`src/rtl/ps2_kbd_ctrl_if.sv`:
```
// Key-event channel from ps2_kbd_ctrl to the downstream display/ASCII stage.
// valid/ready handshake; payload is held stable while valid is high and ready is low.
interface ps2_kbd_ctrl_if;
  logic       evt_valid;
  logic       evt_ready;
  logic [7:0] evt_code;
  logic       evt_ext;
  logic       evt_break;

  modport master (output evt_valid, output evt_code, output evt_ext, output evt_break,
                  input  evt_ready);
  modport slave  (input  evt_valid, input  evt_code, input  evt_ext, input  evt_break,
                  output evt_ready);
endinterface

```
`src/rtl/ps2_kbd_ctrl.sv`:
```
// PS/2 scan-code sequencer: pops ps2_keyboard bytes, merges E0/F0 prefixes into key events.
// Optional TYPEMATIC_FILTER_EN drops auto-repeat makes of the currently held key.
module ps2_kbd_ctrl #(
  parameter int unsigned CNT_W     = 8,
  parameter int unsigned PREFIX_TO = 1000000
) (
  input  logic             clk,
  input  logic             clrn,
  input  logic [7:0]       kbd_data,
  input  logic             kbd_ready,
  input  logic             kbd_overflow,
  output logic             kbd_nextdata_n,
  ps2_kbd_ctrl_if.master   evt,
  output logic             key_down,
  output logic [8:0]       held_code,
  output logic [CNT_W-1:0] press_cnt,
  output logic             ovf_sticky,
  input  logic             ovf_clr
);

  localparam int unsigned TO_W = (PREFIX_TO > 2) ? $clog2(PREFIX_TO) : 1;
  localparam logic [TO_W-1:0] TO_LAST = TO_W'(PREFIX_TO - 1);

  typedef enum logic [2:0] {
    IDLE,
    POP,
    GAP,
    DECODE,
    EMIT
  } state_t;

  state_t          state, state_nxt;
  logic [7:0]      byte_r;
  logic            ext_p, brk_p;
  logic [TO_W-1:0] to_cnt;
  logic            evt_valid_r, evt_ext_r, evt_break_r;
  logic [7:0]      evt_code_r;

  logic is_e0, is_f0, is_err, emit_byte, accept;

  assign evt.evt_valid = evt_valid_r;
  assign evt.evt_code  = evt_code_r;
  assign evt.evt_ext   = evt_ext_r;
  assign evt.evt_break = evt_break_r;

  always_comb begin
    is_e0     = (byte_r == 8'hE0);
    is_f0     = (byte_r == 8'hF0);
    is_err    = (byte_r == 8'h00) || (byte_r == 8'hFF) || (byte_r == 8'hAA);
`ifdef TYPEMATIC_FILTER_EN
    emit_byte = !is_e0 && !is_f0 && !is_err &&
                !(key_down && !brk_p && (held_code == {ext_p, byte_r}));
`else
    emit_byte = !is_e0 && !is_f0 && !is_err;
`endif
    accept    = (state == EMIT) && evt.evt_ready;
  end

  always_ff @(posedge clk or negedge clrn) begin
    if (!clrn) state <= IDLE;
    else       state <= state_nxt;
  end

  always_comb begin
    state_nxt = state;
    unique case (state)
      IDLE:    if (kbd_ready) state_nxt = POP;
      POP:     state_nxt = GAP;
      GAP:     state_nxt = DECODE;
      DECODE:  state_nxt = emit_byte ? EMIT : IDLE;
      EMIT:    if (evt.evt_ready) state_nxt = IDLE;
      default: state_nxt = IDLE;
    endcase
  end

  always_ff @(posedge clk or negedge clrn) begin
    if (!clrn) begin
      kbd_nextdata_n <= 1'b1;
      byte_r         <= '0;
      ext_p          <= 1'b0;
      brk_p          <= 1'b0;
      to_cnt         <= '0;
      evt_valid_r    <= 1'b0;
      evt_code_r     <= '0;
      evt_ext_r      <= 1'b0;
      evt_break_r    <= 1'b0;
      key_down       <= 1'b0;
      held_code      <= '0;
      press_cnt      <= '0;
      ovf_sticky     <= 1'b0;
    end else begin
      // Strobe is registered from the next state so it is low exactly while in POP.
      kbd_nextdata_n <= (state_nxt != POP);

      if (kbd_overflow)  ovf_sticky <= 1'b1;
      else if (ovf_clr)  ovf_sticky <= 1'b0;

      unique case (state)
        IDLE: begin
          if (kbd_ready) begin
            byte_r <= kbd_data;
            to_cnt <= '0;
          end else if (ext_p || brk_p) begin
            if (to_cnt == TO_LAST) begin
              ext_p  <= 1'b0;
              brk_p  <= 1'b0;
              to_cnt <= '0;
            end else begin
              to_cnt <= to_cnt + 1'b1;
            end
          end
        end
        DECODE: begin
          if (is_e0) begin
            ext_p <= 1'b1;
          end else if (is_f0) begin
            brk_p <= 1'b1;
          end else begin
            ext_p <= 1'b0;
            brk_p <= 1'b0;
            if (emit_byte) begin
              evt_code_r  <= byte_r;
              evt_ext_r   <= ext_p;
              evt_break_r <= brk_p;
              evt_valid_r <= 1'b1;
            end
          end
        end
        EMIT: begin
          if (accept) begin
            evt_valid_r <= 1'b0;
            if (!evt_break_r) begin
              key_down  <= 1'b1;
              held_code <= {evt_ext_r, evt_code_r};
              press_cnt <= press_cnt + 1'b1;
            end else if (held_code == {evt_ext_r, evt_code_r}) begin
              key_down <= 1'b0;
            end
          end
        end
        default: ;
      endcase
    end
  end

endmodule

```
`src/flat_wrapper.sv`:
```
// flat-port wrapper written by rule: the top's interface ports become plain ports
module ps2_kbd_ctrl_flat 
#(
  parameter int unsigned CNT_W     = 8,
  parameter int unsigned PREFIX_TO = 1000000
)
  (clk, clrn, kbd_data, kbd_ready, kbd_overflow, kbd_nextdata_n, key_down, held_code, press_cnt, ovf_sticky, ovf_clr, evt_evt_valid, evt_evt_code, evt_evt_ext, evt_evt_break, evt_evt_ready);
  ps2_kbd_ctrl_if evt_i ();
  input  logic clk;
  input  logic clrn;
  input  logic [7:0] kbd_data;
  input  logic kbd_ready;
  input  logic kbd_overflow;
  output logic kbd_nextdata_n;
  output logic key_down;
  output logic [8:0] held_code;
  output logic [CNT_W-1:0] press_cnt;
  output logic ovf_sticky;
  input  logic ovf_clr;
  output wire logic [$bits(evt_i.evt_valid)-1:0] evt_evt_valid;
  output wire logic [$bits(evt_i.evt_code)-1:0] evt_evt_code;
  output wire logic [$bits(evt_i.evt_ext)-1:0] evt_evt_ext;
  output wire logic [$bits(evt_i.evt_break)-1:0] evt_evt_break;
  input wire logic [$bits(evt_i.evt_ready)-1:0] evt_evt_ready;
  assign evt_evt_valid = evt_i.evt_valid;
  assign evt_evt_code = evt_i.evt_code;
  assign evt_evt_ext = evt_i.evt_ext;
  assign evt_evt_break = evt_i.evt_break;
  assign evt_i.evt_ready = evt_evt_ready;
  ps2_kbd_ctrl #(.CNT_W(CNT_W), .PREFIX_TO(PREFIX_TO)) u_core (.clk(clk), .clrn(clrn), .kbd_data(kbd_data), .kbd_ready(kbd_ready), .kbd_overflow(kbd_overflow), .kbd_nextdata_n(kbd_nextdata_n), .evt(evt_i), .key_down(key_down), .held_code(held_code), .press_cnt(press_cnt), .ovf_sticky(ovf_sticky), .ovf_clr(ovf_clr));
endmodule
```
`config.mk`:
```
export PLATFORM = asap7
export DESIGN_NAME = ps2_kbd_ctrl_flat
export DESIGN_NICKNAME = d
export VERILOG_FILES = /design/src/rtl/ps2_kbd_ctrl_if.sv /design/src/rtl/ps2_kbd_ctrl.sv /design/src/flat_wrapper.sv
export SDC_FILE = /design/constraint.sdc
export NUM_CORES = 1
export LEC_CHECK = 0
export BUFFER_PORTS_ARGS = -buffer_cell BUFx2_ASAP7_75t_R
export CAP_MARGIN = 15
export CORE_MARGIN = 2.5
export CORE_UTILIZATION = 35
export CORNER = WC
export DETAILED_ROUTE_END_ITERATION = 8
export PLACE_DENSITY = 0.61
export REMOVE_ABC_BUFFERS = 1
export SLEW_MARGIN = 20
export SYNTH_ARGS = -nofsm -noshare
export SYNTH_HDL_FRONTEND = slang
export SYNTH_SLANG_ARGS = --single-unit
```
`constraint.sdc`:
```
# times in ps, capacitances in fF
create_clock -name clk -period 605 [get_ports clk]
set_input_delay 121 -clock clk [delete_from_list [all_inputs] [get_ports clk]]
set_output_delay 121 -clock clk [all_outputs]
set_load 3 [all_outputs]
```
`asap7_excerpts/config.mk`:
```
# Excerpt of asap7/config.mk
# The design's config.mk overrides what is set with ?=.
export DONT_USE_CELLS          = *x1p*_ASAP7* *xp*_ASAP7*
export DONT_USE_CELLS          += SDF* ICG*
export IO_PLACER_H             ?= M4
export IO_PLACER_V             ?= M5
export PLACE_DENSITY ?= 0.60
export MIN_ROUTING_LAYER       ?= M2
export MIN_CLK_ROUTING_LAYER   ?= M4
export MAX_ROUTING_LAYER       ?= M7
```
`asap7_excerpts/tech.lef`:
```
# Excerpt of asap7/lef/asap7_tech_1x_201209.lef
LAYER M2
  TYPE ROUTING ;
  DIRECTION HORIZONTAL ;
  WIDTH 0.018 ;
  PITCH 0.045 0.036 ;
END M2
LAYER M3
  TYPE ROUTING ;
  DIRECTION VERTICAL ;
  PITCH 0.036 ;
  WIDTH 0.018 ;
END M3
LAYER M4
  TYPE ROUTING ;
  DIRECTION HORIZONTAL ;
  PITCH 0.048 ;
  WIDTH 0.024 ;
END M4
LAYER M5
  TYPE ROUTING ;
  DIRECTION VERTICAL ;
  PITCH 0.048 ;
  WIDTH 0.024 ;
END M5
LAYER M6
  TYPE ROUTING ;
  DIRECTION HORIZONTAL ;
  PITCH 0.064 ;
  WIDTH 0.032 ;
END M6
LAYER M7
  TYPE ROUTING ;
  DIRECTION VERTICAL ;
  PITCH 0.064 ;
  WIDTH 0.032 ;
  TYPE ROUTING ;
  DIRECTION VERTICAL ;
END M7
# Excerpt of asap7/lef/asap7sc7p5t_28_R_1x_220121a.lef
SITE asap7sc7p5t
  CLASS CORE ;
  SIZE 0.054 BY 0.270 ;
END asap7sc7p5t
```
`asap7_excerpts/setRC.tcl`:
```
# Excerpt of asap7/setRC.tcl
# Resistance in kohm and capacitance in fF, per um of wire. Final timing uses extracted values instead.
set_layer_rc -layer M2 -resistance 4.62311E-02 -capacitance 1.84542E-01
set_layer_rc -layer M3 -resistance 3.63251E-02 -capacitance 1.53955E-01
set_layer_rc -layer M4 -resistance 2.03083E-02 -capacitance 1.89434E-01
set_layer_rc -layer M5 -resistance 1.93005E-02 -capacitance 1.71593E-01
set_layer_rc -layer M6 -resistance 1.18619E-02 -capacitance 1.76146E-01
set_layer_rc -layer M7 -resistance 1.25311E-02 -capacitance 1.47030E-01
set_wire_rc -signal -resistance 3.23151E-02 -capacitance 1.73323E-01
set_wire_rc -clock -resistance 5.13971E-02 -capacitance 1.44549E-01
```
`asap7_excerpts/cells.lib`:
```
/* Parts of the Liberty data used for synthesis and timing (excerpt, values as in the source).
   Cells: for some kinds of gate, the type with the most instances after synthesis of the first run.
   Some cells of the worst setup path after layout of the first run are included. Some of that
   path's arcs have their delay table, with only the index points near the path's slews and loads.
   Of an arc's conditions, only those that set its delay on the path are kept. Further tables are
   examples, with their first few index points only. All files have the units and conditions of the
   first. Everything else is left out. */
/* asap7/lib/NLDM/asap7sc7p5t_INVBUF_RVT_SS_nldm_220122.lib.gz */
library (asap7sc7p5t_INVBUF_RVT_SS_nldm_211120) {
  delay_model : table_lookup;
  capacitive_load_unit (1,ff);
  leakage_power_unit : "1pW";
  time_unit : "1ps";
  voltage_unit : "1V";
  nom_temperature : 100;
  nom_voltage : 0.63;
  operating_conditions (PVT_0P63V_100C) {
    process : 1;
    temperature : 100;
    voltage : 0.63;
  }
  cell (INVx1_ASAP7_75t_R) {
    area : 0.04374;
    leakage_power () {
      value : 707.158;
    }
    pin (Y) {
      direction : output;
      function : "!A";
    }
    pin (A) {
      direction : input;
      capacitance : 0.578766;
    }
  }
}
/* asap7/lib/NLDM/asap7sc7p5t_OA_RVT_SS_nldm_211120.lib.gz */
library (asap7sc7p5t_OA_RVT_SS_nldm_211120) {
  lu_table_template (delay_template_7x7_x1) {
    variable_1 : input_net_transition;
    variable_2 : total_output_net_capacitance;
  }
  cell (OA21x2_ASAP7_75t_R) {
    area : 0.10206;
    leakage_power () {
      value : 2495.68;
    }
    pin (Y) {
      direction : output;
      function : "(A1 * B) + (A2 * B)";
    }
    pin (A1) {
      direction : input;
      capacitance : 0.513005;
    }
    pin (A2) {
      direction : input;
      capacitance : 0.542924;
    }
    pin (B) {
      direction : input;
      capacitance : 0.531608;
    }
  }
  cell (OAI21x1_ASAP7_75t_R) {
    area : 0.11664;
    pin (Y) {
      direction : output;
      function : "(!A1 * !A2) + (!B)";
      timing () {
        related_pin : "B";
        timing_sense : negative_unate;
        timing_type : combinational;
        when : "(!A1 * A2)";
        cell_fall (delay_template_7x7_x1) {
          index_1 ("40, 80, 160");
          index_2 ("5.76, 11.52");
          values ( \
            "45.6785, 70.674", \
            "59.3138, 84.8061", \
            "79.5789, 112.051" \
          );
        }
      }
    }
    pin (A1) {
      direction : input;
      capacitance : 1.02824;
    }
    pin (A2) {
      direction : input;
      capacitance : 0.874367;
    }
    pin (B) {
      direction : input;
      capacitance : 1.16756;
    }
  }
}
/* asap7/lib/NLDM/asap7sc7p5t_SEQ_RVT_SS_nldm_220123.lib */
library (asap7sc7p5t_SEQ_RVT_SS_nldm_220123) {
  lu_table_template (delay_template_7x7) {
    variable_1 : input_net_transition;
    variable_2 : total_output_net_capacitance;
  }
  power_lut_template (passive_power_template_7x1) {
    variable_1 : input_transition_time;
  }
  cell (DFFASRHQNx1_ASAP7_75t_R) {
    area : 0.37908;
    leakage_power () {
      value : 4004.39;
    }
    pin (QN) {
      direction : output;
      function : "IQN";
      timing () {
        related_pin : "CLK";
        timing_sense : non_unate;
        timing_type : rising_edge;
        cell_rise (delay_template_7x7) {
          index_1 ("20, 40, 80");
          index_2 ("1.44, 2.88, 5.76");
          values ( \
            "89.1247, 102.605, 124.919", \
            "96.0466, 109.524, 131.846", \
            "106.946, 120.426, 142.748" \
          );
        }
      }
    }
    pin (CLK) {
      direction : input;
      capacitance : 0.433982;
      internal_power () {
        when : "(!D * !RESETN * !SETN * !QN)";
        rise_power (passive_power_template_7x1) {
          index_1 ("5, 10");
          values ( \
            "0.212268, 0.210696" \
          );
        }
      }
    }
    pin (D) {
      direction : input;
      capacitance : 0.527811;
    }
    pin (RESETN) {
      direction : input;
      capacitance : 0.704025;
    }
    pin (SETN) {
      direction : input;
      capacitance : 1.02641;
    }
    ff (IQN,IQNN) {
      clear : "!SETN";
      clocked_on : "CLK";
      next_state : "!D";
      preset : "!RESETN";
    }
  }
}
/* asap7/lib/NLDM/asap7sc7p5t_SIMPLE_RVT_SS_nldm_211120.lib.gz */
library (asap7sc7p5t_SIMPLE_RVT_SS_nldm_211120) {
  lu_table_template (delay_template_7x7_x1) {
    variable_1 : input_net_transition;
    variable_2 : total_output_net_capacitance;
  }
  cell (AND2x2_ASAP7_75t_R) {
    area : 0.08748;
    pin (Y) {
      direction : output;
      function : "(A * B)";
      timing () {
        related_pin : "B";
        timing_sense : positive_unate;
        timing_type : combinational;
        cell_rise (delay_template_7x7_x1) {
          index_1 ("5, 10, 20");
          index_2 ("1.44, 2.88, 5.76");
          values ( \
            "27.9971, 33.6814, 43.6938", \
            "29.6422, 35.3243, 45.3045", \
            "32.8624, 38.5289, 48.544" \
          );
        }
      }
    }
    pin (A) {
      direction : input;
      capacitance : 0.447496;
    }
    pin (B) {
      direction : input;
      capacitance : 0.490388;
    }
  }
  cell (AND3x1_ASAP7_75t_R) {
    area : 0.08748;
    leakage_power () {
      value : 1507.8;
    }
    pin (Y) {
      direction : output;
      function : "(A * B * C)";
      timing () {
        related_pin : "A";
        timing_sense : positive_unate;
        timing_type : combinational;
        cell_rise (delay_template_7x7_x1) {
          index_1 ("20, 40, 80, 160");
          index_2 ("5.76, 11.52");
          values ( \
            "71.4648, 108.483", \
            "77.2968, 114.34", \
            "86.8712, 123.962", \
            "100.238, 137.65" \
          );
        }
      }
    }
    pin (A) {
      direction : input;
      capacitance : 0.548668;
    }
    pin (B) {
      direction : input;
      capacitance : 0.511133;
    }
    pin (C) {
      direction : input;
      capacitance : 0.510343;
    }
  }
  cell (NAND2x1_ASAP7_75t_R) {
    area : 0.08748;
    leakage_power () {
      value : 1019.9;
    }
    pin (Y) {
      direction : output;
      function : "(!A) + (!B)";
    }
    pin (A) {
      direction : input;
      capacitance : 0.924899;
    }
    pin (B) {
      direction : input;
      capacitance : 0.924444;
    }
  }
  cell (OR5x1_ASAP7_75t_R) {
    area : 0.11664;
    pin (Y) {
      direction : output;
      function : "(A) + (B) + (C) + (D) + (E)";
      timing () {
        related_pin : "C";
        timing_sense : positive_unate;
        timing_type : combinational;
        cell_fall (delay_template_7x7_x1) {
          index_1 ("40, 80, 160");
          index_2 ("0.72, 1.44, 2.88");
          values ( \
            "73.5133, 80.5999, 91.7795", \
            "80.0134, 87.1486, 98.3086", \
            "89.2119, 96.6654, 108.36" \
          );
        }
      }
    }
    pin (A) {
      direction : input;
      capacitance : 0.483058;
    }
    pin (B) {
      direction : input;
      capacitance : 0.434739;
    }
    pin (C) {
      direction : input;
      capacitance : 0.433194;
    }
    pin (D) {
      direction : input;
      capacitance : 0.434474;
    }
    pin (E) {
      direction : input;
      capacitance : 0.47167;
    }
  }
  cell (XOR2x2_ASAP7_75t_R) {
    area : 0.16038;
    pin (Y) {
      direction : output;
      function : "(A * !B) + (!A * B)";
      timing () {
        related_pin : "B";
        timing_sense : negative_unate;
        timing_type : combinational;
        when : "A";
        cell_rise (delay_template_7x7_x1) {
          index_1 ("40, 80");
          index_2 ("1.44, 2.88, 5.76");
          values ( \
            "59.9333, 65.8999, 76.2168", \
            "69.838, 75.7896, 86.1243" \
          );
        }
      }
    }
    pin (A) {
      direction : input;
      capacitance : 0.847255;
    }
    pin (B) {
      direction : input;
      capacitance : 0.901156;
    }
  }
}
```
Word-level counts from Yosys, hierarchy flattened
Index checks and enable logic that the tools add are counted.
- logic and storage cells: 87
- flip-flop bits (word level): 64
- output and inout bits: 31
- bits of input ports: 14
- bitwise logic cells: 3
- muxes and demuxes: 25
- eq/ne operators: 20
- add/sub/neg operators: 2
- reduce and logical (&&, ||, !) cells: 23
- operators by type and width (kind ; number):
    $mux W20 ; 3
    $eq A8 B8 Y1 const B ; 4
    $add A20 B1 Y20 const B ; 1
    $eq A20 B20 Y1 const B ; 1
    $mux W1 ; 15
    $pmux W3 S5 ; 1
    $reduce_and A5 Y1 ; 3
    $eq A9 B9 Y1 ; 1
    $mux W3 ; 3
    $add A8 B1 Y8 const B ; 1
    $logic_not A8 Y1 ; 1
    $ne A2 B1 Y1 const B ; 4
    $ne A2 B2 Y1 const B ; 4
    $reduce_bool A2 Y1 ; 4
    $eq A3 B2 Y1 const B ; 2
    $pmux W1 S2 ; 3
    $reduce_and A3 Y1 ; 2
    $reduce_and A2 Y1 ; 2
    $reduce_and A4 Y1 ; 1
    $eq A3 B1 Y1 const B ; 1
    $eq A3 B3 Y1 const B ; 1
    $logic_and A1 B1 Y1 ; 3
    $logic_not A1 Y1 ; 3
    $logic_not A3 Y1 ; 1
    4 further kinds ; 8

Depth between registers and ports, before layout
Gate-level depths: netlist of the first run.
- depth in word-level cells: 9
- mapped depth: 7

Worst setup path after synthesis of the first run
No wires, ideal clock.
- kind: register to register
- start point: register u_core.to_cnt[0]
- end point: register u_core.to_cnt[14]
- stages on the path, launching flop included: 7
- clock period less this slack: 458.5 ps
- path slack: 146.5 ps
- library setup time: 33.3 ps
- arrival time: 425.3 ps
- buffers on the path: 1
- required time: 571.7 ps
- cells stage by stage: DFFASRHQNx1 OR5x1 OR2x2 OR5x1 OAI21x1 OA211x2 BUFx2
- cells in the longest elaborated chain, start to end: 4
- elaborated cells on any way between the ends: 5
- RTL lines (item ; RTL line ; text):
    from (decl) ; ps2_kbd_ctrl.sv:35 ; logic [TO_W-1:0] to_cnt;
    from (signal assigned) ; ps2_kbd_ctrl.sv:109 ; to_cnt <= to_cnt + 1'b1;
    $add A20 B1 Y20 / $eq A20 B20 Y1 (equally long branches) ; ps2_kbd_ctrl.sv:109, ps2_kbd_ctrl.sv:104 ;
    $mux W20 * ; ps2_kbd_ctrl.sv:104 ; if (to_cnt == TO_LAST) begin
    $mux W20 * ; ps2_kbd_ctrl.sv:103 ; end else if (ext_p || brk_p) begin
    $mux W20 * ; ps2_kbd_ctrl.sv:100 ; if (kbd_ready) begin
Mark *: on every way between the ends. The rest lies on a longest branch, timed or not. The select of a mux whose other input is x is not followed.
A chain may end at the register's enable or synchronous reset.

Final worst setup path of the first run
- start point: register u_core.state[0]
- end point: register u_core.to_cnt[13]
- cells in the longest elaborated chain, start to end: 2
- RTL lines (item ; RTL line ; text):
    from (decl) ; ps2_kbd_ctrl.sv:32 ; state_t state, state_nxt;
    from (signal assigned) ; ps2_kbd_ctrl.sv:61 ; else state <= state_nxt;
    $logic_not A3 Y1 ; ps2_kbd_ctrl.sv:98 ; unique case (state)
    $reduce_and A2 Y1 (no source line) ; -- ;
No other way between the ends.

Use of the excerpt's cells after synthesis of the first run
- cells by type (cell ; number ; area (µm²)):
    DFFASRHQNx1 ; 64 ; 24.261
    INVx1 ; 44 ; 1.925
    AND3x1 ; 22 ; 1.925
    NAND2x1 ; 22 ; 1.925
    OA21x2 ; 20 ; 2.041
    OAI21x1 ; 14 ; 1.633
    AND2x2 ; 11 ; 0.962
    OR5x1 ; 10 ; 1.166
    XOR2x2 ; 4 ; 0.642
    other types (17) ; 107 ; 11.431
    total ; 318 ; 47.910

Worst setup path after layout of the first run, arc by arc
Loads are pin plus wire capacitance. Wire resistance can move a delay away from a plain table lookup.
- kind: register to register
- launch clock arrival: 88.4 ps
- arc by arc (cell ; arc ; edges ; input wire delay (ps) ; input transition (ps) ; output load (fF) ; arc delay (ps)):
    DFFASRHQNx1 ; CLK to QN ; rise to rise ; 0.0 ; 29.2 ; 3.91 ; 113.6
    AND3x1 ; A to Y ; rise to rise ; 0.3 ; 78.1 ; 7.05 ; 94.1
    OAI21x1 ; B to Y ; rise to fall ; 1.3 ; 112.5 ; 10.11 ; 87.9
    OR5x1 ; C to Y ; fall to fall ; 2.3 ; 122.0 ; 2.44 ; 100.0
    XOR2x2 ; B to Y ; fall to rise ; 0.2 ; 46.8 ; 0.54 ; 57.9
    AND2x2 ; B to Y ; rise to rise ; 0.0 ; 14.7 ; 0.64 ; 28.0
- arrival time: 574.1 ps
- required time: 664.0 ps
- path slack: 90.0 ps

==> results.toml, run 1 <==
[routing]
antenna_left = 0
dr.pass1.iters = 2
wl_m4_um = 88
wl_m2_um = 376
num_vias = 3165
drt_iter0_drc = 102
drc = 0
routed_via_density = 6.19
wl_um = 914
wl_per_cell_um = 1.79
wl_m3_um = 419

[pwr]
share_comb_of_total_power_pct = 45.1
internal_power_uw = 269
clock_power_share_pct = 14.9
p_seq_share_pct = 40.0
power_switching_uw = 168
vdd_ir_drop_max_mv = 2.10
switching_share_pct = 38.5
powerDensity_mw_per_mm2 = 7630
power_leakage_nw = 495

[grt]
grt_pass1_vias = 2880
overflow = 0
gr-usage-all-layers_pct = 4.07
grt_max_degree = 47
grt_pass1_wl_mm = 1.46

[sta]
max_clock_freq_ghz = 1.94
timing.final.crit_share_pct = 85.1
worstMarginPinSlew_ps = 175
holdWs_ps = 18.2
tns_ps = 0
rsz0062_at_grt = "false"
drv_slew = 0
skew_ps = 5.50
maxSlewHeadroom_pct = 45.2
post-route-min-period_ps = 515
setup_violations = 0
hold_viol = 0

[critical_path]
rrSetupSlack_ps = 90
path_max_fanout = 15
worstRegToRegCells = 5
endpoint_kind = "flip-flop"
cpMaxStageDelayCell = "DFFASRHQNx1"
critPathKind = "reg -> reg"
required_ps = 664
start_kind = "flip-flop"
regToRegEndpoint = "u_core.to_cnt[13]"
crit_arrival_ps = 574
reg2reg_from = "u_core.state[0]"
slowest_delay_ps = 114
crit_chain = "AND3x1 -> OAI21x1 -> OR5x1 -> XOR2x2 -> AND2x2"
path_buf_inv = 0
critical-path-top-delay-family = "simple AND/OR/NAND/NOR gates"

[logic_synthesis]
yosysWarningCount = 1
yosys_register_bits = 64
synth_top_area_share_pct = 50.6
synth.yosys.seq_area_share_pct = 50.6
synth.distinct_cells = 26
yosys_most_used_dff = "DFFASRHQNx1"
netlist_area_um2 = 47.9
yosys.cell_count.top_type = "DFFASRHQNx1"
synth_common_cells = "DFFASRHQNx1, INVx1, AND3x1, NAND2x1, OA21x2"
synth_cells = 318
synth.largest_area_cell = "DFFASRHQNx1"
syn_avg_cell_area_um2 = 0.151
synthArstFlopShare_pct = 100
synthTopCellsByArea = "DFFASRHQNx1, XNOR2x2, OA21x2"

[clock_network]
cts_tree = "done"
clock-root-buffer = "BUFx4"
clk_latency_ps = 89
cts_buffer_depth = 2
path_clk_slew_ps = 29
cts_made_buffers = 9
postCtsSetupBuffers = 0
cts.sinks = 64
cts_hold_buffers = 0
post_cts_resized = 0
cts_max_level = 3

[layout]
fin_area_um2 = 57.4
diodes = 0
fin_nets = 438
fin_util_pct = 43.6
drive_above_1_share_pct = 27.6
syn2layout_area_growth_pct = 19.8

[run_status]
outcome = "completed"

[floorplan]
die_x_um = 16.7
floorplan.initialDensity_pct = 36.4
core_area_um2 = 132
die_y_um = 16.7
die_area_um2 = 279
io-pin-count = 45
num_rows = 42

[placement]
placed_area_um2 = 55.3
portBuffers = 44
hpwl_um = 702
place_congestion = 0.521

[hold_path]
hp-class = "in -> async"

[flow_run]
max-cap-violations = 0
worst max-delay path by stage:
stage | start | endpoint | slack, ps | cells after the start
finish | u_core.state[0] | u_core.to_cnt[13] | 90 | 5
global route | u_core.state[0] | u_core.to_cnt[13] | 75 | 5
CTS | u_core.state[0] | u_core.to_cnt[13] | 92 | 5
detailed placement | u_core.state[0] | u_core.to_cnt[13] | 97 | 5
global placement | u_core.state[0] | u_core.to_cnt[13] | 109 | 5
floorplan | u_core.state[1] | u_core.press_cnt[6] | 68 | 5
worst reg2reg max path: cells and delay by family (launching register included):
family | cells | stage delay (ps)
AOI/OAI and AO/OA | 1 | 89
xor gates and xnor gates | 1 | 58
DFF | 1 | 114
and+or+nand+nor | 3 | 225
cells by family (layout without fill, tap and decap cells):
| group | after synthesis | after routing | share of synthesized area, % |
|---|---|---|---|
| other | 1 | 64 | 0.0913 |
| XOR/XNOR | 20 | 20 | 6.73 |
| AO/OA/AOI/OAI | 64 | 64 | 14.4 |
| buffers and inverters | 60 | 106 | 6.45 |
| flip-flops | 64 | 64 | 50.6 |
| AND/OR/NAND/NOR | 109 | 109 | 21.7 |
metal layers:
metal | vias up | part of all wire, % | global-route usage (%)
M3 | 153 | 46 | 7.29
M4 | 36 | 9.6 | 2.13
M6 | 0 | 0 | 0
M7 | - | 0 | 0
M5 | 0 | 3.3 | 1.28
M1 | 1218 | - | -
M2 | 1758 | 41 | 9.27
power by group through the flow:
stage               Sequential [mW]  Clock [mW]  Combinational [mW]
floorplan                     0.172           0               0.158
global placement              0.176           0               0.198
detailed placement            0.177           0               0.200
CTS                           0.175      0.0669               0.200
global route                  0.178      0.0703               0.210
finish                        0.175      0.0653               0.197
cells in the final DEF (no fill, tap or decap):
| master | synthesis | final |
|---|---|---|
| AND2x2 | 11 | 11 |
| AND3x1 | 22 | 22 |
| AND4x1 | 8 | 8 |
| AND5x1 | 2 | 2 |
| AO21x1 | 15 | 15 |
| AO31x2 | 1 | 1 |
| AOI21x1 | 9 | 9 |
| BUFx10 | 0 | 1 |
| BUFx12f | 0 | 2 |
| BUFx2 | 16 | 47 |
| BUFx3 | 0 | 2 |
| BUFx4 | 0 | 9 |
| BUFx8 | 0 | 1 |
| DFFASRHQNx1 | 64 | 64 |
| INVx1 | 44 | 44 |
| NAND2x1 | 22 | 22 |
| NAND3x1 | 1 | 1 |
| NOR2x1 | 9 | 9 |
| NOR3x1 | 2 | 2 |
| OA211x2 | 3 | 3 |
| OA21x2 | 20 | 20 |
| OAI21x1 | 14 | 14 |
| OAI22x1 | 2 | 2 |
| OR2x2 | 2 | 2 |
| OR3x1 | 9 | 9 |
| OR4x1 | 11 | 11 |
| OR5x1 | 10 | 10 |
| TIEHIx1 | 1 | 64 |
| XNOR2x1 | 1 | 1 |
| XNOR2x2 | 15 | 15 |
| XOR2x2 | 4 | 4 |
state kept, by name, summed over array words and instances, names as in the netlist:
name,flops
u_core.held_code,9
u_core.evt.evt_code,8
u_core.kbd_nextdata_n,1
u_core.evt.evt_break,1
u_core.key_down,1
u_core.byte_r,8
u_core.to_cnt,20
u_core.state,3
u_core.ovf_sticky,1
u_core.ext_p,1
u_core.evt.evt_ext,1
u_core.brk_p,1
u_core.evt.evt_valid,1
u_core.press_cnt,8
area by class of cell:
| class | instances | area (um2) |
|---|---|---|
| Fill cell | 682 | 74.3 |
| Clock buffer | 14 | 1.52 |
| Tie cell | 64 | 2.80 |
| Inverter | 44 | 1.92 |
| Timing Repair Buffer | 48 | 3.91 |
| Multi-Input combinational cell | 193 | 20.5 |
| Sequential cell | 64 | 24.3 |
| Tap cell | 84 | 2.45 |
per-stage QoR:
stage / cells / power, mW / setup WS, ps
2_1_floorplan: 365 / 0.329 / 67.7
3_3_place_gp: 495 / 0.374 / 109
3_5_place_dp: 495 / 0.377 / 96.5
4_1_cts: 509 / 0.442 / 92.3
5_1_grt: 511 / 0.459 / 74.8
6_report: 511 / 0.438 / 90.0
Power figures use the tool's default switching activity.
==> inputs of run 2 (changes only) <==
--- a/config.mk
+++ b/config.mk
@@ -10,6 +10,7 @@
 export CORE_MARGIN = 2.5
 export CORE_UTILIZATION = 35
 export CORNER = WC
+export CTS_BUF_LIST = BUFx16f_ASAP7_75t_R
 export DETAILED_ROUTE_END_ITERATION = 8
 export PLACE_DENSITY = 0.61
 export REMOVE_ABC_BUFFERS = 1
==> results.toml, run 2 (synthesis gave the netlist of run 1 again) <==
[grt]
overflow = 0
grt_pass1_vias = 2911
gr-usage-all-layers_pct = 4.12
grt_max_degree = 47
grt_pass1_wl_mm = 1.47

[routing]
wl_per_cell_um = 1.78
wl_m4_um = 83
antenna_left = 0
routed_via_density = 6.15
wl_m2_um = 381
wl_um = 912
drt_iter0_drc = 115
drc = 0
wl_m3_um = 413
dr.pass1.iters = 2
num_vias = 3141

[critical_path]
crit_path_end = "u_core.to_cnt[13]"
slowest_delay_ps = 108
worstRegToRegCells = 5
rrSetupSlack_ps = 89
critPathKind = "reg -> reg"
start_kind = "flip-flop"
crit_arrival_ps = 545
crit_chain = "AND3x1 -> OAI21x1 -> OR5x1 -> XOR2x2 -> AND2x2"
critical-path-top-delay-family = "simple AND/OR/NAND/NOR gates"
path_max_fanout = 15
cp_num_cells = 5
reg2reg_from = "u_core.state[0]"
endpoint_kind = "flip-flop"
cpMaxStageDelayCell = "DFFASRHQNx1"
regToRegEndpoint = "u_core.to_cnt[13]"
required_ps = 635
path_buf_inv = 0
cp-startpoint = "u_core.state[0]"

[placement]
portBuffers = 44
hpwl_um = 702
place_congestion = 0.521
placed_area_um2 = 55.3

[layout]
largest_reg_flops = 20
seqCellArea_um2 = 24.3
num-fill-cells = 672
drive_above_1_share_pct = 26.9
diodes = 0
fin_util_pct = 44.8
top_regs = "u_core.to_cnt (20), u_core.held_code (9)"
syn2layout_area_growth_pct = 23.1
regMostFlops = "u_core.to_cnt"
fin_nets = 438
final_cell_mix = "DFFASRHQNx1, TIEHIx1, INVx1"
multi_input_area_um2 = 20.5
fin_area_um2 = 59.0

[clock_network]
cts_tree = "done"
post_cts_resized = 0
clock-root-buffer = "BUFx16f"
cts_buffer_depth = 2
path_clk_slew_ps = 13
cts_made_buffers = 9
cts.sinks = 64
postCtsSetupBuffers = 0
cts_max_level = 3
clk_latency_ps = 65
cts_hold_buffers = 0

[sta]
drv_slew = 0
holdWs_ps = 47.5
tns_ps = 0
skew_ps = 4.68
worstMarginPinSlew_ps = 176
post-route-min-period_ps = 516
rsz0062_at_grt = "false"
hold_viol = 0
setup_violations = 0
maxSlewHeadroom_pct = 44.9
timing.final.crit_share_pct = 85.2
max_clock_freq_ghz = 1.94

[flow_run]
max-cap-violations = 0

[floorplan]
num_rows = 42
floorplan.initialDensity_pct = 36.4
die_y_um = 16.7
io-pin-count = 45
core_area_um2 = 132
die_x_um = 16.7
die_area_um2 = 279

[run_status]
outcome = "completed"

[pwr]
vdd_ir_drop_max_mv = 2.68
powerDensity_mw_per_mm2 = 8380
power_leakage_nw = 536
total_power_uw = 494

[hold_path]
hp-class = "in -> async"
==> run 2: cell types whose count changed in the layout (fill, tap and decap cells not counted) <==
| cell | previous run | this run |
|---|---|---|
| BUFx2 | 47 | 44 |
| BUFx4 | 9 | 0 |
| INVx1 | 44 | 47 |
| BUFx10 | 1 | 0 |
| INVx2 | 0 | 2 |
| BUFx16f | 0 | 9 |
| BUFx8 | 1 | 0 |
==> run 2: where the power goes <==
group	internal (mW)	total, mW	switching [mW]	leakage, nW
Combinational	0.0990	0.197	0.0982	322
Clock	0.0807	0.121	0.0401	66.1
Sequential	0.137	0.176	0.0391	147
==> run 2: metrics by stage <==
step	worst slack, ps	instances
after floorplan	67.7	365
after global placement	109	495
after detailed placement	96.5	495
after CTS	94.7	509
after global routing	76.1	511
final	89.4	511
==> run 2: worst min-delay path by stage <==
stage                           start               endpoint  slack, ps  cells after the start
floorplan                        clrn  u_core.kbd_nextdata_n         78                      0
global placement    u_core.to_cnt[19]      u_core.to_cnt[19]         82                      1
detailed placement  u_core.to_cnt[19]      u_core.to_cnt[19]         82                      1
CTS                 u_core.to_cnt[19]      u_core.to_cnt[19]         82                      1
global route                     clrn       u_core.byte_r[6]         44                      1
finish                           clrn       u_core.byte_r[6]         48                      1
==> run 2: layout make-up <==
| type | count | area share, % |
|---|---|---|
| Sequential cell | 64 | 41.1 |
| Clock inverter | 5 | 0.420 |
| Tie cell | 64 | 4.75 |
| Clock buffer | 9 | 4.89 |
| Tap cell | 84 | 4.15 |
| Multi-Input combinational cell | 193 | 34.8 |
| Inverter | 44 | 3.26 |
| Timing Repair Buffer | 48 | 6.62 |
==> run 2: worst register-to-register path, stage by stage (launching register included) <==
cell         delay (ps)
DFFASRHQNx1         108
AND3x1               94
OAI21x1              90
OR5x1               103
XOR2x2               58
AND2x2               28
==> run 2: metal layers <==
layer,vias up,part of all wire (%),GRT usage (%)
M1,1218,-,-
M2,1748,42,9.36
M3,140,45,7.29
M4,35,9.1,2.13
M5,0,3.7,1.49
M6,0,0,0
M7,-,0,0
==> inputs of run 3 (changes only) <==
--- a/config.mk
+++ b/config.mk
@@ -7,6 +7,7 @@
 export LEC_CHECK = 0
 export BUFFER_PORTS_ARGS = -buffer_cell BUFx2_ASAP7_75t_R
 export CAP_MARGIN = 15
+export CORE_ASPECT_RATIO = 1.1
 export CORE_MARGIN = 2.5
 export CORE_UTILIZATION = 35
 export CORNER = WC
==> results.toml, run 3 (synthesis gave the netlist of run 1 again) <==
[run_status]
outcome = "completed"

[critical_path]
endpoint_kind = "flip-flop"
path_buf_inv = 0
crit_chain = "AND3x1 -> OAI21x1 -> OR5x1 -> XOR2x2 -> AND2x2"
slowest_delay_ps = 108
start_kind = "flip-flop"
required_ps = 636
critPathKind = "reg -> reg"
critical-path-top-delay-family = "simple AND/OR/NAND/NOR gates"
cpMaxStageDelayCell = "DFFASRHQNx1"
crit_arrival_ps = 545
path_max_fanout = 15

[placement]
portBuffers = 44
placed_area_um2 = 55.4
place_congestion = 0.536
pre_cts_slack_ps = 100
hpwl_um = 707

[sta]
fin_ws_ps = 90.3
drv_slew = 0
rsz0062_at_grt = "false"
tns_ps = 0
maxSlewHeadroom_pct = 44.1
timing.final.crit_share_pct = 85.1
hold_viol = 0
worstMarginPinSlew_ps = 179
setup_violations = 0
post-route-min-period_ps = 515
skew_ps = 4.37
max_clock_freq_ghz = 1.94

[flow_run]
max-cap-violations = 0

[routing]
wl_um = 924
num_vias = 3170
dr.pass1.iters = 3
drc = 0
wl_m2_um = 378
wl_m4_um = 67
routed_via_density = 6.13
antenna_left = 0
wl_m3_um = 431
drt_iter0_drc = 86
wl_per_cell_um = 1.79

[pwr]
total_power_uw = 500
powerDensity_mw_per_mm2 = 8430
power_leakage_nw = 537
vdd_ir_drop_max_mv = 4.78

[grt]
grt_pass1_vias = 2922
grt_pass1_wl_mm = 1.50
overflow = 0
grt_max_degree = 52
gr-usage-all-layers_pct = 4.10

[clock_network]
cts_max_level = 3
post_cts_resized = 0
path_clk_slew_ps = 15
cts_buffer_depth = 2
clock-root-buffer = "BUFx16f"
cts_made_buffers = 9
postCtsSetupBuffers = 0
cts.sinks = 64
cts_hold_buffers = 0
clk_latency_ps = 65
cts_tree = "done"

[layout]
syn2layout_area_growth_pct = 23.6
largest_reg_flops = 20
fin_nets = 438
diodes = 0
top_regs = "u_core.to_cnt (20), u_core.held_code (9)"
final_cell_mix = "DFFASRHQNx1, TIEHIx1, INVx1"
regMostFlops = "u_core.to_cnt"
fin_area_um2 = 59.2
drive_above_1_share_pct = 27.5

[floorplan]
die_y_um = 17.3
io-pin-count = 45
die_area_um2 = 279
num_rows = 44
core_area_um2 = 132
die_x_um = 16.2
floorplan.initialDensity_pct = 36.4

[hold_path]
hp-class = "in -> async"
==> run 3: per-stage QoR <==
step	std cells	hold slack, ps	util, %
after floorplan	365	78.2	-
after global placement	499	82.7	42.2
after detailed placement	499	81.7	42.2
after CTS	515	83.8	44.6
after global routing	517	51.3	45.0
final	517	52.1	45.0
==> run 3: path summary, 6_finish.rpt <==
kind / startpoint / end / slack (ps) / depth (start not counted)
max in group asynchronous: clrn / u_core.to_cnt[0] / 412 / 3
max: u_core.state[0] / u_core.to_cnt[13] / 90 / 5
min reg2reg: u_core.key_down / u_core.key_down / 84 / 1
max reg2reg: u_core.state[0] / u_core.to_cnt[13] / 90 / 5
min: clrn / u_core.press_cnt[6] / 52 / 1
min in group clk: u_core.key_down / u_core.key_down / 84 / 1
==> run 3: area by class of cell <==
| cell class | count | area, um2 |
|---|---|---|
| fill | 630 | 72.3 |
| clock buffer | 9 | 2.89 |
| clock inverter | 7 | 0.394 |
| sequential | 64 | 24.3 |
| timing repair buffer | 48 | 3.89 |
| tap | 88 | 2.57 |
| tie | 64 | 2.80 |
| inverter | 44 | 1.92 |
| multi-input combinational | 193 | 20.5 |
==> run 3: power breakdown <==
| part | leakage (nW) | internal [mW] | switching [mW] |
|---|---|---|---|
| sequential | 147 | 0.136 | 0.0398 |
| clock | 68.2 | 0.0817 | 0.0431 |
| combinational | 322 | 0.0990 | 0.0990 |
| total | 537 | 0.317 | 0.182 |
==> run 3: metal layers <==
metal,global-route usage (%),up-vias,part of all wire (%)
M7,0,-,0
M4,1.39,36,7.3
M2,9.46,1772,41
M1,-,1220,-
M6,0,0,0
M5,1.98,0,5.1
M3,7.32,142,47
